[src/rtl/wallace_mul_unit.sv]
// Pipelined RV32M multiplier built on a Wallace tree of full/half-adder cells; 3-cycle latency.
// A stall (out_valid && !out_ready) freezes every stage; flush clears all stage valids.

package wallace_mul_pkg;
    function automatic int wt_next(input int n);
        return (n / 3) * 2 + n % 3;
    endfunction

    function automatic int wt_rows_at(input int n, input int lvl);
        int r;
        r = n;
        for (int k = 0; k < lvl; k++) r = wt_next(r);
        return r;
    endfunction

    function automatic int wt_levels(input int n);
        int r;
        int c;
        r = n;
        c = 0;
        while (r > 2) begin
            r = wt_next(r);
            c++;
        end
        return c;
    endfunction
endpackage

module fulladder (
    input  logic a,
    input  logic b,
    input  logic ci,
    output logic s,
    output logic co
);
    assign s  = a ^ b ^ ci;
    assign co = (a & b) | (ci & (a ^ b));
endmodule

module halfadder (
    input  logic a,
    input  logic b,
    output logic s,
    output logic co
);
    assign s  = a ^ b;
    assign co = a & b;
endmodule

module wallace_reduce
    import wallace_mul_pkg::*;
#(
    parameter int PW   = 64,
    parameter int NIN  = 33,
    parameter int NLVL = 4,
    parameter int NOUT = 7
) (
    input  logic [PW-1:0] rows_in  [NIN],
    output logic [PW-1:0] rows_out [NOUT]
);
    logic [PW-1:0] lv [NLVL+1][NIN];

    for (genvar r = 0; r < NIN; r++) begin : g_in
        assign lv[0][r] = rows_in[r];
    end

    // Each level compresses row triples with full adders; a leftover pair goes through half adders.
    for (genvar k = 0; k < NLVL; k++) begin : g_lvl
        localparam int NC = wt_rows_at(NIN, k);
        localparam int NG = NC / 3;
        localparam int NR = NC % 3;
        localparam int NN = wt_rows_at(NIN, k + 1);

        for (genvar g = 0; g < NG; g++) begin : g_fa
            logic [PW-1:0] s;
            logic [PW-1:0] c;
            wire unused_cmsb = c[PW-1];
            for (genvar j = 0; j < PW; j++) begin : g_bit
                fulladder u_fa (
                    .a (lv[k][3*g][j]),
                    .b (lv[k][3*g+1][j]),
                    .ci(lv[k][3*g+2][j]),
                    .s (s[j]),
                    .co(c[j])
                );
            end
            assign lv[k+1][2*g]   = s;
            assign lv[k+1][2*g+1] = {c[PW-2:0], 1'b0};
        end

        if (NR == 2) begin : g_ha
            logic [PW-1:0] s;
            logic [PW-1:0] c;
            wire unused_cmsb = c[PW-1];
            for (genvar j = 0; j < PW; j++) begin : g_bit
                halfadder u_ha (
                    .a (lv[k][3*NG][j]),
                    .b (lv[k][3*NG+1][j]),
                    .s (s[j]),
                    .co(c[j])
                );
            end
            assign lv[k+1][2*NG]   = s;
            assign lv[k+1][2*NG+1] = {c[PW-2:0], 1'b0};
        end else if (NR == 1) begin : g_pass
            assign lv[k+1][2*NG] = lv[k][3*NG];
        end

        for (genvar r = NN; r < NIN; r++) begin : g_zero
            assign lv[k+1][r] = '0;
        end
    end

    for (genvar r = 0; r < NOUT; r++) begin : g_out
        assign rows_out[r] = lv[NLVL][r];
    end
endmodule

module wallace_mul_unit
    import wallace_mul_pkg::*;
#(
    parameter int WIDTH = 32,
    parameter int TAG_W = 5
) (
    input  logic             clk,
    input  logic             rst,
    input  logic             flush,
    input  logic             in_valid,
    output logic             in_ready,
    input  logic [1:0]       in_op,
    input  logic [WIDTH-1:0] in_a,
    input  logic [WIDTH-1:0] in_b,
    input  logic [TAG_W-1:0] in_tag,
    output logic             out_valid,
    input  logic             out_ready,
    output logic [WIDTH-1:0] out_result,
    output logic [TAG_W-1:0] out_tag
);
    localparam int N      = WIDTH + 1;
    localparam int PW     = 2 * WIDTH;
    localparam int LEVELS = wt_levels(N);
    localparam int SPLIT  = LEVELS / 2;
    localparam int NMID   = wt_rows_at(N, SPLIT);

    localparam logic [1:0] OP_MUL    = 2'b00;
    localparam logic [1:0] OP_MULH   = 2'b01;
    localparam logic [1:0] OP_MULHSU = 2'b10;

    logic             adv;
    logic             s1_vld, s2_vld;
    logic [1:0]       s1_op, s2_op;
    logic [TAG_W-1:0] s1_tag, s2_tag;
    logic [N-1:0]     a_x, b_x;
    logic [PW-1:0]    pp      [N];
    logic [PW-1:0]    mid     [NMID];
    logic [PW-1:0]    s1_rows [NMID];
    logic [PW-1:0]    fin     [2];
    logic [PW-1:0]    s2_sum, s2_cry;
    logic [PW-1:0]    prod;
    logic [WIDTH-1:0] res_sel;

    assign adv      = !out_valid || out_ready;
    assign in_ready = adv && !flush;

    // Baugh-Wooley rows for a signed (WIDTH+1)x(WIDTH+1) product, kept modulo 2^(2*WIDTH).
    // The +2^N correction sits in row 0 just above its own bits; the 2^(2N-1) term falls off the top.
    always_comb begin
        a_x = {((in_op == OP_MULH) || (in_op == OP_MULHSU)) && in_a[WIDTH-1], in_a};
        b_x = {(in_op == OP_MULH) && in_b[WIDTH-1], in_b};
        for (int i = 0; i < N; i++) begin
            pp[i] = '0;
            for (int j = 0; j < N; j++) begin
                if (i + j < PW)
                    pp[i][i+j] = (a_x[j] & b_x[i]) ^ ((i == N - 1) != (j == N - 1));
            end
        end
        pp[0][N] = 1'b1;
    end

    wallace_reduce #(.PW(PW), .NIN(N), .NLVL(SPLIT), .NOUT(NMID)) u_red_s1 (
        .rows_in (pp),
        .rows_out(mid)
    );

    wallace_reduce #(.PW(PW), .NIN(NMID), .NLVL(LEVELS - SPLIT), .NOUT(2)) u_red_s2 (
        .rows_in (s1_rows),
        .rows_out(fin)
    );

    assign prod    = s2_sum + s2_cry;
    assign res_sel = (s2_op == OP_MUL) ? prod[WIDTH-1:0] : prod[PW-1:WIDTH];

    always_ff @(posedge clk or negedge rst) begin
        if (!rst) begin
            s1_vld     <= 1'b0;
            s2_vld     <= 1'b0;
            out_valid  <= 1'b0;
            out_result <= '0;
            out_tag    <= '0;
        end else begin
            if (flush) begin
                s1_vld    <= 1'b0;
                s2_vld    <= 1'b0;
                out_valid <= 1'b0;
            end else if (adv) begin
                s1_vld    <= in_valid;
                s2_vld    <= s1_vld;
                out_valid <= s2_vld;
            end
            if (adv && s2_vld) begin
                out_result <= res_sel;
                out_tag    <= s2_tag;
            end
        end
    end

    // Payload only moves with a valid beat, so a held stage keeps its contents.
    always_ff @(posedge clk) begin
        if (adv && in_valid) begin
            s1_rows <= mid;
            s1_op   <= in_op;
            s1_tag  <= in_tag;
        end
        if (adv && s1_vld) begin
            s2_sum <= fin[0];
            s2_cry <= fin[1];
            s2_op  <= s1_op;
            s2_tag <= s1_tag;
        end
    end
endmodule

[config.mk]
export PLATFORM = ihp-sg13g2
export DESIGN_NAME = wallace_mul_unit
export DESIGN_NICKNAME = d
export VERILOG_FILES = /design/src/rtl/wallace_mul_unit.sv
export SDC_FILE = /design/constraint.sdc
export NUM_CORES = 2
export LEC_CHECK = 0
export BUFFER_PORTS_ARGS = -buffer_cell sg13g2_buf_2
export CORE_UTILIZATION = 40
export DETAILED_ROUTE_END_ITERATION = 10
export PLACE_DENSITY_LB_ADDON = 0.05
export SYNTH_ARGS = -nofsm -noshare
export SYNTH_HDL_FRONTEND = slang
export SYNTH_SLANG_ARGS = --single-unit
[constraint.sdc]
create_clock -name clk -period 4.05 [get_ports clk]
set_input_delay 0.2025 -clock clk [delete_from_list [all_inputs] [get_ports clk]]
set_output_delay 0.2025 -clock clk [all_outputs]
set_load 0.05 [all_outputs]
# After elaboration in Yosys (flattened, before gate mapping)
# Cells that the tools add are included.
# word_totals
regBits,453
out_inout_bits,39
elab_cells,6410
# op_classes
addsub,1
eq_ne,2
muxes,7
bitwise_logic,6370
n_reduce_logical,12
# op_table
operator,n
$and A1 B1 Y1,3212
$xor A1 B1 Y1,2128
$or A1 B1 Y1,966
$add A64 B64 Y64,1
$not A1 Y1,64
$mux W32,1
$logic_and A1 B1 Y1,6
$mux W1,6
$eq A2 B1 Y1 const B,1
$eq A2 B2 Y1 const B,1
$logic_not A1 Y1,2
$logic_not A2 Y1,1
$logic_or A1 B1 Y1,2
$reduce_bool A2 Y1,1

# Depth between registers and ports, before layout
# depth
word_depth,17
mapped_depth,17

# Modules after synthesis
# From an unflattened synthesis, not the netlist that was laid out.
# unflattened
hier_cells,13627
area_unflattened_um2,169195.4
# modules_own_cells
mod,instances,cells_per_inst,area_each_um2
fulladder,1984,5,52.6
wallace_mul_unit,1,3572,63241.7
halfadder,64,2,23.6
wallace_reduce (u_red_s1),1,5,36.3
wallace_reduce (u_red_s2),1,2,14.5

# Worst setup path after synthesis
# Ideal clock, no wire load.
# synth_path
path_kind,register to register
from,register s2_sum[33]
to,register out_result[28]
setup_time_ns,0.123
arrival_time_ns,1.875
slack_ns,2.052
path_stages_with_launch,17
n_path_buf,4
cell_sequence,dfrbpq_1 -> buf_4 -> and2_1 -> buf_4 -> a221oi_1 -> a21o_1 -> nand4_1 -> a221oi_1 -> o21ai_1 -> buf_4 -> or3_2 -> a221oi_1 -> or3_1 -> buf_4 -> xnor2_1 -> o21ai_1 -> mux2_1
# synth_between
elab_chain_len,2
# synth_lines
element,line,source
"start, declared",158,"logic [PW-1:0] s2_sum, s2_cry;"
"start signal, assigned",225,s2_sum <= fin[0];
$add A64 B64 Y64,190,assign prod = s2_sum + s2_cry;
$mux W32,191,assign res_sel = (s2_op == OP_MUL) ? prod[WIDTH-1:0] : prod[PW-1:WIDTH];
"end signal, assigned",211,out_result <= res_sel;
"end, declared",136,"output logic [WIDTH-1:0] out_result,"
# Every way passes these cells.
# A chain may end at the register's enable or synchronous reset.

# Final worst setup path
# layout_path
from,register s2_sum[11]
to,register out_result[11]
# The elaborated chain is that of the path after synthesis.

==> flow_metrics.tcl <==
set metrics [dict create \
    violations "max-fanout violations" \
    ant_nets 0 \
    htree_levels 4 \
    firstDrtPassIters 5 \
    numCtsBuffers 74 \
    yosys_warnings 1 \
    maxSlewViolCount 0 \
    die_h_um 561 \
    grt_max_degree 17 \
    p_seq_share_pct 29.5 \
    grt_pass1_wl_mm 384 \
    drive_gt1_share_pct 2.42 \
    finalPower_mw 33.4 \
    fin_crit_sh_pct 62.9 \
    tns_ps 0 \
    arrival_ps 2770 \
    slew_headroom_pct 70.6 \
    synth_seq_cells 453 \
    cap_viol_max_count 0 \
    cts_root_buf "buf_16" \
    die_w_um 561 \
    post_cts_resized 0 \
    clkTransAtPathRegs_ps 30 \
    status "finished with violations" \
    sw_frac_of_total_pct 42.6 \
    leakagePower_nw 10500 \
    start_kind "flip-flop" \
    setup_viol_count_final 0 \
    ctsHoldBuffers 7 \
    fp.coreArea_mm2 0.274 \
    p_switching_mw 14.2 \
    fin_crit_ps 2550 \
    io_pins 115 \
    synth_top_area_share_pct 20.7 \
    ff2ff_setup_slack_ps 1500 \
    final_core_util_pct 41.4 \
    pwr-share-comb_pct 57.1 \
    register_area_mm2 0.0222 \
    dr_total_vias 55076 \
    synth_area_leaders "xnor2_1 21%, dfrbpq_1 20%, nand2_1 13%" \
    die-area_mm2 0.314 \
    drv_fanout 1 \
    final_cells 9537 \
    synth_ff_type "dfrbpq_1" \
    num_antenna_cells 0 \
    worst_ep_required_time_ps 4270 \
    synth_seq_area_share_pct 20.1 \
    cts_sinks 453 \
    grt.overflow.total 0 \
    numPortBuffers 114 \
    routed_wl_mm 257 \
    path_max_fanout 6 \
    dpl.cell_count 9447 \
    initial_core_util_pct 40.3 \
    via_per_inst 5.77 \
    nets 9606 \
    cts_setup_buffers 0 \
    cts_tree "built" \
    core.rowCount 138 \
    drc 0 \
    synth_area_leader_cell "xnor2_1" \
    clock_power_share_pct 13.4 \
    internal_power_mw 19.2 \
    finalClockSkew_ps 13.6 \
    hold_class "in2reg" \
    multi_input_area_mm2 0.0784 \
    worstSetupPathType "reg2reg" \
    finalHoldViolations 0 \
    clock_latency_ps 360 \
    grt_pass1_vias 54765 \
    max_slew.worst_pin.slew_ps 737 \
    max-clock-path-buffers 3 \
    fmax_ghz 0.393 \
    synth_area_mm2 0.110 \
    setup_ws_ps 1500 \
    hpwlAfterDp_mm 219 \
    pre_cts_slack_ps 1310 \
    syn-instance-count 9355 \
    avgSynthCellArea_um2 11.8 \
    drt_iter0_markers 2526 \
    powerDensity_mw_per_mm2 295 \
    antenna_found_initial 2 \
    avgRoutedWirePerCell_um 27.0 \
    area_growth_pct 2.65 \
    grt_use_total_pct 10.4 \
    rsz0062_at_grt "false" \
    tap_cells 0 \
    end_kind "flip-flop" \
    fillCellCount 17777 \
    gp_congestion 0.468 \
    synthTopCellsByCount "1930 x nand2_1, 1576 x xnor2_1, 1104 x o21ai_1" \
    synthDistinctLibCells 38 \
    synth.most_common_cell "nand2_1" \
    ir_worst_vdd_v 0.0107 \
]
## cells by family after synthesis
kind of cell | Yosys count | share of synthesized area (%)
mux | 36 | 0.591
compound gates | 1859 | 16.1
simple gates | 3731 | 26.7
flops | 453 | 20.1
xor+xnor | 2101 | 27.6
other cells | 1 | 0.00657
buf+inv | 1174 | 8.97
## registers in the layout, summed over array words and instances (netlist names)
register    cells
s1_rows       280
s2_sum         64
s2_cry         55
out_result     32
out_tag         5
s1_tag          5
s2_tag          5
s1_op           2
s2_op           2
out_valid       1
s1_vld          1
s2_vld          1
## area by class of cell
type                    instances  area share [%]
clock buffers                  81            3.24
clock inverters                 2          0.0112
inverters                     216            1.04
multi-input cells            7727            69.1
flip-flops and latches        453            19.6
tie cells                     413            2.64
repair buffers                645            4.39
## placed cells by master, fill, tap and decap left out, types with 4 or more instances in the layout
cell and count:
a21o_1 166, a21oi_1 501, a21oi_2 4, a221oi_1 29
a22oi_1 55, and2_1 329, and3_1 15, buf_1 507
buf_16 81, buf_2 131, dfrbpq_1 453, dlygate4sd3_1 7
inv_1 217, mux2_1 36, nand2_1 1930, nand2b_1 98
nand3_1 95, nand3b_1 13, nand4_1 9, nor2_1 659
nor2b_1 111, nor3_1 123, nor4_1 11, nor4_2 6
o21ai_1 1104, or2_1 304, or3_1 15, tiehi 413
xnor2_1 1576, xor2_1 525
## metal layers
| layer | track usage [%] | vias up | wire (um) |
|---|---|---|---|
| Metal1 | - | 29798 | - |
| Metal3 | 19.5 | 750 | 130000 |
| Metal4 | 0.0731 | 18 | 5010 |
| Metal2 | 22.1 | 24510 | 122000 |
| Metal5 | 0.0129 | - | 164 |
## critical path, stage by stage, from the launching register on
cell and delay (ps):
dfrbpq_1 220, a21o_1 130, a21oi_1 120, nand3b_1 190
a21o_1 190, a221oi_1 350, buf_1 180, o21ai_1 180
o21ai_1 190, a21oi_1 100, o21ai_1 110, xnor2_1 230
a21oi_1 120, o21ai_1 100
## final timing paths
path,cells after the start,start,end
hold / removal,4,out_ready,s1_vld
hold reg to reg,2,out_result[18],out_result[18]
setup reg to reg,13,s2_sum[11],out_result[11]
max in group asynchronous,5,rst,out_result[30]
setup / recovery,13,s2_sum[11],out_result[11]
min in group asynchronous,2,rst,out_tag[2]
## power by group through the flow
stage	sequential, mW	clock [mW]	combinational (mW)
after floorplan	9.18	0	15.7
after global placement	9.88	0	19.2
after detailed placement	9.92	0	19.4
after CTS	9.87	4.56	19.5
after global routing	10.1	4.75	21.6
final	9.85	4.48	19.1
## stage by stage
stage               area (um2)  hold slack [ps]
CTS                     113000             2.71
finish                  113000              126
detailed placement      110000              275
floorplan               113000              261
global placement        110000              271
global route            113000             29.2
No activity file was read; power rests on OpenSTA's default activity.
